`config.mk`:
```
export PLATFORM = ihp-sg13g2
export DESIGN_NAME = ring_buffer_ctrl
export DESIGN_NICKNAME = d
export VERILOG_FILES = /design/src/rtl/ring_buffer_pkg.sv /design/src/rtl/ring_buffer_ctrl_skid.sv /design/src/rtl/ring_buffer_ctrl.sv
export SDC_FILE = /design/constraint.sdc
export NUM_CORES = 1
export LEC_CHECK = 0
export BUFFER_PORTS_ARGS = -buffer_cell sg13g2_buf_2
export CORE_UTILIZATION = 56
export DETAILED_ROUTE_END_ITERATION = 8
export GPL_TIMING_DRIVEN = 0
export PLACE_DENSITY = 0.84
export SYNTH_ARGS = -nofsm -noshare
export SYNTH_HDL_FRONTEND = slang
export SYNTH_SLANG_ARGS = --single-unit
```
`constraint.sdc`:
```
create_clock -name clk -period 2.7 [get_ports clk]
set_input_delay 0.27 -clock clk [delete_from_list [all_inputs] [get_ports clk]]
set_output_delay 0.27 -clock clk [all_outputs]
set_load 0.05 [all_outputs]
```
`src/rtl/ring_buffer_pkg.sv`:
```
// Shared state encoding, data-set type and default sizing for the ring buffer controller.
// Latency: none, declarations only.
// Backpressure: not applicable.
package ring_buffer_pkg;

  localparam int DEF_DATA_WIDTH  = 4;
  localparam int DEF_DATA_OF_SET = 4;
  localparam int DEF_BUFFER_SIZE = 4;
  localparam int DEF_MAX_BURST   = 16;

  typedef enum logic [1:0] {
    ST_IDLE   = 2'd0,
    ST_STREAM = 2'd1,
    ST_DRAIN  = 2'd2,
    ST_DONE   = 2'd3
  } ctrl_state_t;

  typedef logic [DEF_DATA_OF_SET*DEF_DATA_WIDTH-1:0] data_set_t;

endpackage

```
`src/rtl/ring_buffer_ctrl_skid.sv`:
```
// Two-entry output FIFO that catches ring buffer read data one cycle after each read issue.
// Latency: read issued at t is loaded at the end of t+1 and presented from t+2.
// Backpressure: credit only while held entries (net of this cycle's pop) plus the in-flight read stay below two.
module ring_buffer_ctrl_skid
  import ring_buffer_pkg::*;
#(
  parameter int W = DEF_DATA_OF_SET * DEF_DATA_WIDTH
) (
  input  logic         clk,
  input  logic         rst,
  input  logic         rd_issue,
  input  logic [W-1:0] rd_data,
  input  logic         pop,
  output logic         vld,
  output logic [W-1:0] head,
  output logic         credit
);

  logic [W-1:0] ent0;
  logic [W-1:0] ent1;
  logic [1:0]   cnt;
  logic         inflight;
  logic         pop_ok;
  logic [2:0]   used;

  assign vld    = (cnt != 2'd0);
  assign head   = ent0;
  assign pop_ok = pop && vld;

  // Counting the current pop as already freed keeps one set per cycle flowing with the consumer ready.
  always_comb begin
    used   = {1'b0, cnt} + {2'b00, inflight} - {2'b00, pop_ok};
    credit = (used < 3'd2);
  end

  // Load returning read data at the tail and shift on pop, preserving FIFO order.
  always_ff @(posedge clk or negedge rst) begin
    if (!rst) begin
      ent0     <= '0;
      ent1     <= '0;
      cnt      <= 2'd0;
      inflight <= 1'b0;
    end else begin
      inflight <= rd_issue;
      case ({inflight, pop_ok})
        2'b10: begin
          if (cnt == 2'd0) ent0 <= rd_data;
          else             ent1 <= rd_data;
          cnt <= cnt + 2'd1;
        end
        2'b01: begin
          ent0 <= ent1;
          cnt  <= cnt - 2'd1;
        end
        2'b11: begin
          if (cnt == 2'd1) begin
            ent0 <= rd_data;
          end else begin
            ent0 <= ent1;
            ent1 <= rd_data;
          end
        end
        default: begin
        end
      endcase
    end
  end

endmodule

```
`src/rtl/ring_buffer_ctrl.sv`:
```
// Burst sequencer moving producer data sets through one ring buffer to the consumer; optional RING_BUFFER_CTRL_CHECK_EN adds a sticky err.
// Latency: write at t -> buf_ren at t+1 earliest -> m_valid at t+3; last consumer handshake at t -> done at t+1.
// Backpressure: s_ready drops on buf_full or once the burst is written; reads stall on empty buffer or a full skid.
module ring_buffer_ctrl
  import ring_buffer_pkg::*;
#(
  parameter int  DATA_WIDTH  = DEF_DATA_WIDTH,
  parameter int  DATA_OF_SET = DEF_DATA_OF_SET,
  parameter int  BUFFER_SIZE = DEF_BUFFER_SIZE,
  parameter int  MAX_BURST   = DEF_MAX_BURST,
  localparam int SW = DATA_OF_SET * DATA_WIDTH,
  localparam int CW = $clog2(MAX_BURST + 1),
  localparam int OW = $clog2(BUFFER_SIZE + 1)
) (
  input  logic          clk,
  input  logic          rst,
  input  logic          start,
  input  logic [CW-1:0] burst_len,
  output logic          busy,
  output logic          done,
  input  logic          s_valid,
  output logic          s_ready,
  input  logic [SW-1:0] s_data,
  output logic          m_valid,
  input  logic          m_ready,
  output logic [SW-1:0] m_data,
  output logic          buf_wen,
  output logic          buf_ren,
  output logic [SW-1:0] buf_din,
  input  logic [SW-1:0] buf_dout,
  input  logic          buf_full,
  input  logic          buf_empty,
  output logic [OW-1:0] occupancy,
  output logic          err
);

  ctrl_state_t   state;
  ctrl_state_t   state_nxt;
  logic [CW-1:0] len_q;
  logic [CW-1:0] wr_cnt;
  logic [CW-1:0] rd_cnt;
  logic [CW-1:0] iss_cnt;
  logic          skid_credit;
  logic          rd_hs;
  logic          in_xfer;

  assign busy    = (state != ST_IDLE);
  assign done    = (state == ST_DONE);
  assign in_xfer = (state == ST_STREAM) || (state == ST_DRAIN);
  assign s_ready = (state == ST_STREAM) && !buf_full && (wr_cnt < len_q);
  assign buf_wen = s_valid && s_ready;
  assign buf_din = (state == ST_STREAM) ? s_data : '0;
  assign buf_ren = in_xfer && !buf_empty && skid_credit && (iss_cnt < len_q);
  assign rd_hs   = m_valid && m_ready;

  ring_buffer_ctrl_skid #(.W(SW)) u_skid (
    .clk      (clk),
    .rst      (rst),
    .rd_issue (buf_ren),
    .rd_data  (buf_dout),
    .pop      (rd_hs),
    .vld      (m_valid),
    .head     (m_data),
    .credit   (skid_credit)
  );

  // Burst phase: stream until the last write, drain until the last consumer handshake.
  always_comb begin
    state_nxt = state;
    case (state)
      ST_IDLE:   if (start) state_nxt = (burst_len == '0) ? ST_DONE : ST_STREAM;
      ST_STREAM: if (buf_wen && (wr_cnt + CW'(1) == len_q)) state_nxt = ST_DRAIN;
      ST_DRAIN:  if (rd_hs && (rd_cnt + CW'(1) == len_q)) state_nxt = ST_DONE;
      ST_DONE:   state_nxt = ST_IDLE;
      default:   state_nxt = ST_IDLE;
    endcase
  end

  // State register.
  always_ff @(posedge clk or negedge rst) begin
    if (!rst) state <= ST_IDLE;
    else      state <= state_nxt;
  end

  // Burst length and progress counters; reset by start so a new burst begins from zero.
  always_ff @(posedge clk or negedge rst) begin
    if (!rst) begin
      len_q   <= '0;
      wr_cnt  <= '0;
      rd_cnt  <= '0;
      iss_cnt <= '0;
    end else if (state == ST_IDLE) begin
      if (start) begin
        len_q   <= burst_len;
        wr_cnt  <= '0;
        rd_cnt  <= '0;
        iss_cnt <= '0;
      end
    end else begin
      if (buf_wen) wr_cnt  <= wr_cnt + CW'(1);
      if (rd_hs)   rd_cnt  <= rd_cnt + CW'(1);
      if (buf_ren) iss_cnt <= iss_cnt + CW'(1);
    end
  end

  // Buffer occupancy mirror: up on write, down on read, flat on both or neither.
  always_ff @(posedge clk or negedge rst) begin
    if (!rst) begin
      occupancy <= '0;
    end else begin
      case ({buf_wen, buf_ren})
        2'b10:   occupancy <= occupancy + OW'(1);
        2'b01:   occupancy <= occupancy - OW'(1);
        default: occupancy <= occupancy;
      endcase
    end
  end

`ifdef RING_BUFFER_CTRL_CHECK_EN
  logic err_q;
  assign err = err_q;

  // Sticky flag for buffer flags disagreeing with the local count, or a start while busy.
  always_ff @(posedge clk or negedge rst) begin
    if (!rst) begin
      err_q <= 1'b0;
    end else if ((buf_full != (occupancy == OW'(BUFFER_SIZE))) ||
                 (buf_empty != (occupancy == '0)) ||
                 (start && busy)) begin
      err_q <= 1'b1;
    end
  end
`else
  assign err = 1'b0;
`endif

endmodule

```
# --- Word level (Yosys, flattened, before mapping) ---
# Cells that the tools add are included.
word_totals:
  output_inout_bits: 42
  wordCells: 92
  regBits: 60
op_classes:
  order_cmp: 3
  n_eq_ne: 17
  mux: 21
  add_sub_neg: 9
  reduce_logical: 32
op_table:
  columns: ["operator", "n"]
  rows:
  - ["two-way mux 16 bit", 5]
  - ["case mux 16 bit (3 select lines)", 1]
  - ["two-way mux 5 bit", 7]
  - ["case mux 16 bit (2 select lines)", 1]
  - ["nonzero test 2 bit", 8]
  - ["adder 5 x 1 -> 5 bit (second input constant)", 3]
  - ["equality test 2 bit (second input constant)", 5]
  - ["equality test 5 bit", 2]
  - ["logical AND 1 bit", 10]
  - ["< comparator 5 bit", 2]
  - ["AND reduction 2 bit", 5]
  - ["equality test 2 x 1 -> 1 bit (second input constant)", 4]
  - ["two-way mux 2 bit", 4]
  - ["case mux 2 bit (4 select lines)", 1]
  - ["!= test 2 x 1 -> 1 bit (second input constant)", 3]
  - ["!= test 2 bit (second input constant)", 3]
  - ["case mux 3 bit (2 select lines)", 1]
  - ["AND reduction 3 bit", 2]
  - ["zero test 5 bit", 1]
  - ["zero test 2 bit", 2]
  - ["case mux 2 bit (2 select lines)", 1]
  - ["adder 2 x 1 -> 3 bit", 1]
  - ["adder 3 x 1 -> 3 bit (second input constant)", 1]
  - ["< comparator 3 x 2 -> 1 bit (second input constant)", 1]
  - ["other kinds (7)", 8]

# --- Logic depth before layout (Yosys ltp) ---
# Gate-level depths: netlist of the first run.
depth:
  ltp_word: 9
  mapped_depth: 9
  depth_no_buf: 7

# --- Modules after synthesis ---
# Synthesis of the first run repeated with hierarchy kept, for this count alone.
unflattened:
  hier_cells: 396
  hier_area_um2: 6699.9
by_module_without_submodules:
  columns: ["module", "seq_area_each_um2", "cells_each", "instances", "area_per_inst_um2"]
  rows:
  - ["ring_buffer_ctrl_skid", 1714.6, 191, 1, 3613.7]
  - ["ring_buffer_ctrl", 1224.7, 205, 1, 3086.2]

# --- Least setup slack after synthesis of the first run ---
# Ideal clock, no wire load.
synth_timing:
  path_type: "reg-to-reg"
  from: "reg u_skid.cnt[1]"
  to: "reg u_skid.ent0[10] (netlist: u_skid.head[10])"
  required_ns: 2.577
  n_path_buf: 2
  synth_period_minus_slack_ns: 1.352
  arrival_ns: 1.228
  path_stages_with_launch: 7
  setup_ns: 0.123
  slack_ns: 1.348
  path_cell_list: "dfrbpq_1 or2_1 nand2_1 o21ai_1 buf_2 buf_1 mux2_1"
synth_via:
  elab_chain_len: 6
  word_cells_on_any_way: 13
  classes_between: "eq/ne (5); mux (2); reduce/logical (6)"
synth_lines:
  columns: ["item", "line", "text"]
  rows:
  - ["from (decl)", "ring_buffer_ctrl_skid.sv:21", "logic [1:0] cnt;"]
  - ["from (signal assigned)", "ring_buffer_ctrl_skid.sv:49", "cnt <= cnt + 2'd1;"]
  - ["from (signal assigned)", "ring_buffer_ctrl_skid.sv:53", "cnt <= cnt - 2'd1;"]
  - ["nonzero test 2 bit *", "ring_buffer_ctrl_skid.sv:26", "assign vld = (cnt != 2'd0);"]
  - ["net m_valid", "ring_buffer_ctrl.sv:24", "output logic m_valid,"]
  - ["logical AND 1 bit", "ring_buffer_ctrl.sv:54", "assign rd_hs = m_valid && m_ready;"]
  - ["logical AND 1 bit *", "ring_buffer_ctrl_skid.sv:28", "assign pop_ok = pop && vld;"]
  - ["equality test 2 bit / equality test 2 x 1 -> 1 bit (equally long branches)", "ring_buffer_ctrl_skid.sv:45", "case ({inflight, pop_ok})"]
  - ["!= test 2 x 1 -> 1 bit (no source line) / nonzero test 3 bit (equally long branches)", null, null]
  - ["AND reduction 2 bit (no source line)", null, null]
  - ["to (signal assigned)", "ring_buffer_ctrl_skid.sv:47", "if (cnt == 2'd0) ent0 <= rd_data;"]
  - ["to (signal assigned)", "ring_buffer_ctrl_skid.sv:52", "ent0 <= ent1;"]
  - ["to (signal assigned)", "ring_buffer_ctrl_skid.sv:57", "ent0 <= rd_data;"]
  - ["to (decl)", "ring_buffer_ctrl_skid.sv:19", "logic [W-1:0] ent0;"]
# The timed path passes the listed nets; every way through them passes the cells marked *.
# A chain may end at the register's enable or synchronous reset.

# --- Worst setup path after layout of the first run ---
layout_timing:
  from: "reg wr_cnt[3]"
  to: "out buf_wen"
layout_via:
  elab_chain_len: 3
layout_lines:
  columns: ["item", "line", "text"]
  rows:
  - ["from (decl)", "ring_buffer_ctrl.sv:40", "logic [CW-1:0] wr_cnt;"]
  - ["from (signal assigned)", "ring_buffer_ctrl.sv:100", "if (buf_wen) wr_cnt <= wr_cnt + CW'(1);"]
  - ["< comparator 5 bit", "ring_buffer_ctrl.sv:50", "assign s_ready = (state == ST_STREAM) && !buf_full && (wr_cnt < len_q);"]
  - ["logical AND 1 bit", "ring_buffer_ctrl.sv:50", null]
  - ["logical AND 1 bit", "ring_buffer_ctrl.sv:51", "assign buf_wen = s_valid && s_ready;"]
  - ["to (decl)", "ring_buffer_ctrl.sv:27", "output logic buf_wen,"]
# Every way passes these cells.

==> results of run 1 <==
## logic make-up after synthesis
kind of cell    count (synthesis)
xor+xnor                       17
buf+inv                        25
mux                            56
other cells                     1
simple gates                  105
flops                          60
compound gates                 43
## synth_stat cells, drive strengths merged, types with 6 or more instances
cell / number / area share (%)
nand3: 10 / 1.6
nor2b: 8 / 1.3
and2: 24 / 3.7
buf: 12 / 2.5
a21o: 6 / 1.3
xnor2: 9 / 2.2
nor3: 7 / 1.1
nor2: 17 / 2.1
inv: 13 / 1.3
xor2: 8 / 2.0
o21ai: 23 / 3.6
mux2: 56 / 18
a21oi: 9 / 1.4
dfrbpq: 60 / 51
nand2: 14 / 1.9
nand2b: 13 / 2.1
## power by group through the flow
stage	clock network [mW]	registers, mW	logic (mW)
after floorplan	0	2.14	0.951
after global placement	0	1.95	1.48
after detailed placement	0	1.97	1.54
after CTS	0.711	1.96	1.55
after global routing	0.749	1.99	1.65
final	0.699	1.96	1.54
## cells in the final DEF (no fill, tap or decap), drive strengths merged, types with 2 or more instances in the layout
master | synthesis | final
nor2 | 17 | 17
and3 | 2 | 2
xor2 | 8 | 8
nor4 | 3 | 3
nor3 | 7 | 7
mux2 | 56 | 56
inv | 13 | 17
buf | 12 | 129
or2 | 3 | 3
nand2 | 14 | 14
nand2b | 13 | 13
and2 | 24 | 24
nand4 | 3 | 3
nand3 | 10 | 10
xnor2 | 9 | 9
a21oi | 9 | 9
dfrbpq | 60 | 60
a221oi | 4 | 4
nor2b | 8 | 8
a21o | 6 | 6
o21ai | 23 | 23
## cell type report
cell class              count  area (sq um)  share of cell area, %
plain buffers              12           147                   2.07
clock buffers              17           392                   5.52
clock inverters             4          21.8                  0.307
inverters                  13          78.0                   1.10
multi-input cells         221          2640                   37.1
flip-flops and latches     60          2940                   41.4
tie cells                   1          7.26                  0.102
repair buffers            100           878                   12.4
## metal layers
| metal | part of all wire (%) | wire length (um) | up-vias | track usage, % |
|---|---|---|---|---|
| Metal1 | - | - | 1351 | - |
| Metal2 | 58 | 6490 | 1153 | 23.1 |
| Metal3 | 41 | 4570 | 46 | 11.9 |
| Metal4 | 1.9 | 217 | 0 | 0.0246 |
| Metal5 | 0 | 0 | - | 0 |
## final timing paths
| check | from | to | slack [ns] | depth (start not counted) |
|---|---|---|---|---|
| max | wr_cnt[3] | buf_wen | 0.95 | 7 |
| min in group asynchronous | rst | wr_cnt[3] | 0.28 | 2 |
| min | burst_len[3] | len_q[3] | 0.12 | 3 |
| max in group asynchronous | rst | u_skid.head[6] | 2.05 | 3 |
| min reg2reg | occupancy[2] | occupancy[2] | 0.28 | 1 |
| max reg2reg | wr_cnt[3] | wr_cnt[3] | 1.08 | 9 |
## state kept, by name (all words and copies together) (netlist names), 3 cells and up
register / flops
u_skid.ent1: 16
u_skid.head: 16
iss_cnt: 5
len_q: 5
rd_cnt: 5
wr_cnt: 5
occupancy: 3
## stage by stage
step                setup slack (ns)  instances
finish                         0.952        428
global route                   0.801        428
CTS                            0.930        428
detailed placement              1.08        407
global placement                1.25        391
floorplan                       1.35        307
## worst max-delay path, stage by stage, from the launching register on
cell and delay [ns]:
dfrbpq_1 0.26, nor2b_2 0.17, a221oi_1 0.06, a221oi_1 0.25
or2_1 0.16, buf_8 0.09, inv_4 0.04, buf_2 0.14
==> impl_metrics.json, run 1 <==
{
  "status": "complete, but fails checks",
  "violations": "max-fanout violations",
  "syn_nets": 351,
  "ant_nets": 0,
  "fp-row-count": 26,
  "synth_comb_area_leader": "multiplexers",
  "tap-cell-count": 0,
  "worst_pin_slew_ns": 0.251,
  "final_cell_area_sq_um": 7100,
  "synth_compound_area_share_pct": 7.49,
  "die_y_um": 137,
  "pwr-share-seq_pct": 46.6,
  "p_comb_share_pct": 36.7,
  "min_path_type": "input pin to flip-flop",
  "fin_crit_ns": 1.75,
  "cp.required_ns": 2.43,
  "diodes": 0,
  "drtIter0Drc": 197,
  "intPower_mw": 2.88,
  "routed_wl_um": 11300,
  "wl_per_cell_um": 26.4,
  "critPathKind": "flip-flop to output pin",
  "grt_usage_pct": 8.38,
  "yosysWarnings": 1,
  "relSlewSlack_pct": 90.0,
  "finalHoldViolCount": 0,
  "synth_xor_area_share_pct": 4.25,
  "ir_drop_mv": 6.99,
  "clk_latency_ns": 0.33,
  "min_period_over_period_pct": 64.7,
  "drc": 0,
  "cp_data_arrival_time_ns": 1.48,
  "drive_gt1_share_pct": 26.6,
  "die_x_um": 137,
  "finalSetupViolations": 0,
  "p_leak_nw": 233,
  "postCtsHoldBufs": 0,
  "clkPwrFrac_pct": 16.7,
  "num_io_pins": 86,
  "grt_remaining_overflow": 0,
  "fillers": 438,
  "die_area_sq_um": 18700,
  "drv_cap": 0,
  "synthFlopType": "dfrbpq_1",
  "syn_inst": 307,
  "pwr_density_cell_nw_per_um2": 591,
  "synth-seq-area-share_pct": 50.6,
  "syn_area_sq_um": 5810,
  "p_sw_share_pct": 31.4,
  "ys_ff_latch": 60,
  "port_buffers": 84,
  "postLayoutCoreUtil_pct": 71.3,
  "antenna_found_initial": 0,
  "fmax_ghz": 0.572,
  "power_mw": 4.20,
  "cts_buffer_depth": 2,
  "grt_pass1_wl_um": 17800,
  "fp.coreArea_sq_um": 9950,
  "grt_max_degree": 17,
  "drt_pass1_iterations": 4,
  "first_global_vias": 2732,
  "muxShareOfSynthArea_pct": 17.6,
  "cts_root_buffer": "buf_4",
  "cts_setup_buffers": 0,
  "initial_core_util_pct": 58.4,
  "ctsHtreeMaxLevel": 4,
  "critPathMaxFanout": 7,
  "drv_fanout": 1,
  "synthSimpleGateAreaFrac_pct": 16.1,
  "synth_cell_types": 33,
  "finalClockSkew_ns": 0.00273,
  "slew_violations": 0,
  "synth.avg_cell_area_sq_um": 18.9,
  "post_dp_cell_area_sq_um": 6690,
  "gp_congestion": 0.500,
  "worstSetupEndpointType": "output pin",
  "whs_ns": 0.118,
  "dr_total_vias": 2550,
  "cts.sinks": 60,
  "area.growth.synth_to_final_pct": 22.2,
  "nNetsFinal": 470,
  "place_hpwl_um": 8940,
  "setup_tns_ns": 0,
  "cts_tree": "built",
  "vias_per_cell": 5.96,
  "worst_setup_path_start_kind": "flip-flop",
  "clk_pin_slew_ns": 0.03,
  "numCtsBuffers": 17,
  "rsz0062_at_grt": "no",
  "cts_resized": 0,
  "switchingPower_mw": 1.32
}
No activity file was read; power rests on OpenSTA's default activity.
==> inputs of run 2 (changes only) <==
- CORE_UTILIZATION: 56 -> 49
- PLACE_DENSITY: 0.84 -> 0.78
- clock period: 2.7 -> 1.4 ns (I/O delays scaled with it)
==> run 2 against run 1 <==
The flow still finishes with violations (max-fanout violations). Core utilization decreased by 4.8 points. Clock skew grew 0.0048 ns. Sequential cell count did not move. First-iteration DRC count fell by 30%. Die area grew 11%. Critical endpoint unchanged. Highest routed layer unchanged.
==> impl_metrics.json, run 2 (synthesis gave the netlist of run 1 again) <==
{
  "fin_crit_ns": 1.38,
  "status": "complete, but fails checks",
  "worst_pin_slew_ns": 0.258,
  "die_x_um": 144,
  "cp.required_ns": 1.26,
  "grt_usage_pct": 7.46,
  "post_dp_cell_area_sq_um": 6700,
  "postLayoutCoreUtil_pct": 66.5,
  "cts_tree": "built",
  "layout_common_cells": "90 x buf_2, 54 x mux2_1, 49 x dfrbpq_1",
  "port_buffers": 84,
  "finalClockSkew_ns": 0.00755,
  "p_leak_nw": 302,
  "pre_cts_slack_ns": -0.224,
  "fp-row-count": 28,
  "worst_setup_path_start_kind": "flip-flop",
  "min_path_type": "input pin to flip-flop",
  "numCtsBuffers": 17,
  "drc": 0,
  "num_io_pins": 86,
  "layout_commonest_cell": "buf_2",
  "clk_pin_slew_ns": 0.03,
  "critPathKind": "flip-flop to output pin",
  "die_y_um": 144,
  "clk_latency_ns": 0.33,
  "routed_wl_um": 11300,
  "cts_root_buffer": "buf_4",
  "die_area_sq_um": 20700,
  "first_global_vias": 2609,
  "diodes": 0,
  "fmax_ghz": 0.725,
  "grt_max_degree": 17,
  "pwr_density_cell_nw_per_um2": 1100,
  "finalSetupViolations": 0,
  "wl_metal3_um": 4530,
  "initial_core_util_pct": 50.6,
  "relSlewSlack_pct": 89.7,
  "wl_metal2_um": 6570,
  "vias_per_cell": 5.71,
  "area.growth.synth_to_final_pct": 31.5,
  "metal4_length_um": 193,
  "antenna_found_initial": 0,
  "drt_pass1_iterations": 4,
  "final_cell_area_sq_um": 7640,
  "fin_ws_ns": 0.0206,
  "ant_nets": 0,
  "cts_buffer_depth": 2,
  "ir_drop_mv": 12.5,
  "drv_fanout": 1,
  "rsz0062_at_grt": "yes",
  "fp.coreArea_sq_um": 11500,
  "ctsHtreeMaxLevel": 4,
  "grt_pass1_wl_um": 17000,
  "grt_remaining_overflow": 0,
  "min_period_over_period_pct": 98.5,
  "finalHoldViolCount": 0,
  "violations": "max-fanout violations",
  "drtIter0Drc": 137,
  "worstSetupEndpointType": "output pin",
  "cts.sinks": 60,
  "drv_cap": 0,
  "gp_congestion": 0.483,
  "place_hpwl_um": 8470,
  "nNetsFinal": 509,
  "wl_per_cell_um": 24.2,
  "cp_data_arrival_time_ns": 1.24,
  "critPathMaxFanout": 5,
  "slew_violations": 0,
  "tap-cell-count": 0,
  "drive_gt1_share_pct": 30.6,
  "dr_total_vias": 2667
}
## run 2: cell types whose count changed in the layout (fill, tap and decap cells not counted), sizes merged
cell	previous run	this run
buf	129	161
dlygate4sd3	0	7
## run 2: worst paths after layout
check	start	to	slack (ns)	cells past startpoint
setup reg to reg	wr_cnt[1]	wr_cnt[4]	0.06	9
max in group asynchronous	rst	iss_cnt[4]	0.76	4
min in group asynchronous	rst	u_skid.head[5]	0.34	3
setup / recovery	wr_cnt[1]	buf_wen	0.02	7
hold / removal	buf_dout[14]	u_skid.ent1[14]	0.02	2
hold reg to reg	occupancy[2]	occupancy[2]	0.28	1
## run 2: per-layer routing
layer	share of wire, %	vias to the layer above	track usage [%]
Metal4	1.7	0	0
Metal1	-	1429	-
Metal3	40	47	11.0
Metal2	58	1191	19.9
Metal5	0	-	0
## run 2: final cells by class
type | count | area (sq um)
Clock buffer | 17 | 392
Clock inverter | 4 | 21.8
Buffer | 11 | 145
Sequential cell | 60 | 2960
Multi-Input combinational cell | 221 | 2660
Fill cell | 543 | 3840
Inverter | 13 | 92.5
Timing Repair Buffer | 140 | 1360
Tie cell | 1 | 7.26
## run 2: what timing repair did
action,CTS,global route
resized for setup,28,16
endpoints found under the setup margin,26,33
hold endpoints to repair,3,4
hold buffers,3,4
setup buffers,9,24
pin swaps,4,7
## run 2: through the flow
| stage | instances | hold WS, ns | power, mW | TNS [ns] |
|---|---|---|---|---|
| final | 467 | 0.0236 | 8.42 | 0 |
| after global routing | 467 | 0.00371 | 8.82 | -0.234 |
| after CTS | 440 | 0.00212 | 8.22 | -0.0411 |
| after detailed placement | 408 | 0.270 | 6.72 | -1.09 |
| after global placement | 391 | 0.270 | 6.61 | 0 |
| after floorplan | 307 | 0.236 | 5.95 | 0 |
## run 2: critical path, cell delays in order, from the launching register on
cell	delay [ns]
dfrbpq_2	0.19
nand2b_2	0.11
a221oi_1	0.13
a221oi_1	0.13
or2_1	0.15
buf_8	0.09
inv_8	0.03
buf_16	0.07
## run 2: power by group
| part | internal [mW] | switching (mW) |
|---|---|---|
| clock network | 0.866 | 0.481 |
| logic | 1.58 | 1.74 |
| registers | 3.39 | 0.357 |
| total | 5.83 | 2.58 |
==> inputs of run 3 (changes only) <==
- CELL_PAD_IN_SITES_DETAIL_PLACEMENT: unset -> 1
- CELL_PAD_IN_SITES_GLOBAL_PLACEMENT: unset -> 2
- CORE_UTILIZATION: 49 -> 33
- PLACE_DENSITY: 0.78 -> unset
- PLACE_DENSITY_LB_ADDON: unset -> 0.1
==> run 3 against run 2 <==
The run ends with max-fanout violations, negative setup slack unresolved. Clock power about the same. Via count decreased by 0.97%. Sequential share of layout area is 0.58 points lower. Final cell count rose by 0.43%. First-iteration DRC count shrank 34%. Non-clock buffer count is 2 higher. Clock skew is 0.0012 ns lower. Core utilization is 21 points lower. Setup slack got worse by 0.025 ns. Critical path depth unchanged. Wire length rose by 16%. Largest cell class unchanged. Sequential cell count did not move.
==> impl_metrics.json, run 3 (synthesis gave the netlist of run 1 again) <==
{
  "status": "complete, but fails checks",
  "violations": "max-fanout violations, negative setup slack",
  "drv_fanout": 1,
  "tap-cell-count": 0,
  "grt_max_degree": 17,
  "num_io_pins": 86,
  "fin_ws_ns": -0.00402,
  "port_buffers": 84,
  "area.growth.synth_to_final_pct": 33.5,
  "clk_latency_ns": 0.33,
  "whs_ns": 0.0198,
  "drive_gt1_share_pct": 30.9,
  "vias_per_cell": 5.63,
  "critPathKind": "flip-flop to output pin",
  "min_period_over_period_pct": 100,
  "cp.required_ns": 1.26,
  "initial_core_util_pct": 34.2,
  "cp_data_arrival_time_ns": 1.26,
  "switchingPower_mw": 2.65,
  "p_sw_share_pct": 31.3,
  "metal4_length_um": 63,
  "drv_cap": 0,
  "antenna_found_initial": 0,
  "fin_crit_ns": 1.40,
  "cts.sinks": 60,
  "fillers": 1147,
  "ctsHtreeMaxLevel": 4,
  "drt_pass1_iterations": 4,
  "seqCellArea_sq_um": 2960,
  "cts_root_buffer": "buf_4",
  "cts_buffer_depth": 2,
  "cp_slowest_stage_delay_ns": 0.23,
  "place_hpwl_um": 9720,
  "cp_num_buf_inv": 3,
  "timing.rr.end": "occupancy[1]",
  "die_x_um": 168,
  "gp_congestion": 0.483,
  "worstSetupEndpointType": "output pin",
  "finalHoldViolCount": 0,
  "numCtsBuffers": 17,
  "wl_metal2_um": 7470,
  "cts_tree": "built",
  "diodes": 0,
  "critPathMaxFanout": 7,
  "pwr_density_cell_nw_per_um2": 1090,
  "die_area_sq_um": 28100,
  "final_cells": 469,
  "multi_input_comb_area_sq_um": 2680,
  "crit_top_cell": "a221oi_1",
  "ant_nets": 0,
  "cp-startpoint": "len_q[0]",
  "fmax_ghz": 0.712,
  "min_path_type": "input pin to flip-flop",
  "rr_startpoint": "len_q[0]",
  "slew_violations": 0,
  "place_inst": 407,
  "critical-path-top-delay-family": "compound AO/OA/AOI/OAI gates",
  "worst_setup_path_start_kind": "flip-flop",
  "p_leak_nw": 592,
  "clk_pin_slew_ns": 0.03,
  "hp-start": "buf_dout[11]",
  "die_y_um": 168,
  "clkPwrFrac_pct": 16.3,
  "fp.coreArea_sq_um": 17000,
  "wl_per_cell_um": 28.0,
  "finalClockSkew_ns": 0.00630,
  "cp_slowest_cell": "dfrbpq_2",
  "ir_drop_mv": 7.22,
  "wl_metal3_um": 5610,
  "p_comb_share_pct": 39.1,
  "finalSetupViolations": 1,
  "nNetsFinal": 511,
  "intPower_mw": 5.81,
  "routed_wl_um": 13100,
  "layout_commonest_cell": "buf_2",
  "layout_common_cells": "85 x buf_2, 54 x mux2_1, 49 x dfrbpq_1",
  "pwr-share-seq_pct": 44.6,
  "drtIter0Drc": 91,
  "cp_cell_sequence": "nand2b_1 -> a221oi_1 -> a221oi_1 -> or2_1 -> buf_8 -> inv_8 -> buf_16",
  "rsz0062_at_grt": "yes",
  "dr_total_vias": 2641,
  "grt_pass1_wl_um": 20100,
  "grt_usage_pct": 6.48,
  "worst_pin_slew_ns": 0.273,
  "rr_worst_depth": 9,
  "crit_end": "buf_wen",
  "cp.depth": 7,
  "drc": 0,
  "grt_remaining_overflow": 0,
  "relSlewSlack_pct": 89.1,
  "fp-row-count": 34,
  "first_global_vias": 2859,
  "rrSetupSlack_ns": 0.03
}
[run 3: worst min-delay path by stage]
stage / to / depth (start not counted)
after CTS: u_skid.ent1[4] / 2
after floorplan: iss_cnt[0] / 0
after detailed placement: occupancy[2] / 1
after global routing: u_skid.ent1[12] / 2
after global placement: occupancy[2] / 1
final: u_skid.ent1[11] / 2
[run 3: stage by stage]
stage	setup TNS, ns	cell area (sq um)	utilization [%]	total power [mW]	setup slack, ns
after detailed placement	-2.92	6690	39.4	6.81	-0.331
after floorplan	0	5810	-	5.95	0.0482
after global routing	-0.625	7750	45.7	8.93	-0.122
after global placement	-0.561	6570	38.7	6.72	-0.0781
final	-0.00402	7750	45.7	8.47	-0.00402
after CTS	-0.0936	7430	43.8	8.43	-0.0510
[run 3: metal layers]
metal | track usage (%) | vias up | share of wire (%)
Metal3 | 10.1 | 8 | 43
Metal4 | 0 | 0 | 0.48
Metal5 | 0 | - | 0
Metal2 | 16.5 | 1206 | 57
Metal1 | - | 1427 | -
[run 3: power groups by stage]
stage / clock network, mW / registers [mW] / logic (mW)
2_1_floorplan: 0 / 4.12 / 1.83
3_3_place_gp: 0 / 3.79 / 2.94
3_5_place_dp: 0 / 3.80 / 3.01
4_1_cts: 1.41 / 3.79 / 3.23
5_1_grt: 1.49 / 3.86 / 3.58
6_report: 1.38 / 3.78 / 3.31
[run 3: cell type report]
| class | count | share of cell area, % |
|---|---|---|
| sequential | 60 | 38.2 |
| tie | 1 | 0.0936 |
| clock inverter | 4 | 0.281 |
| multi-input combinational | 221 | 34.6 |
| clock buffer | 17 | 5.05 |
| buffer | 10 | 1.90 |
| inverter | 13 | 1.19 |
| timing repair buffer | 143 | 18.7 |
[run 3: what timing repair did]
item / in CTS / in global routing
hold buffers: 5 / 9
pin swaps: 6 / 7
hold endpoints to repair: 5 / 9
gates resized for setup: 35 / 14
gates cloned: 0 / 0
endpoints found under the setup margin: 29 / 40
setup buffers: 17 / 16
[run 3: worst reg2reg max path, stage delays in order, from the launching register on]
cell and delay [ns]:
dfrbpq_2 0.23, nand2b_1 0.08, a221oi_1 0.15, a221oi_1 0.14
or2_1 0.15, buf_8 0.09, buf_16 0.07, buf_16 0.07
and2_1 0.07, or4_1 0.20
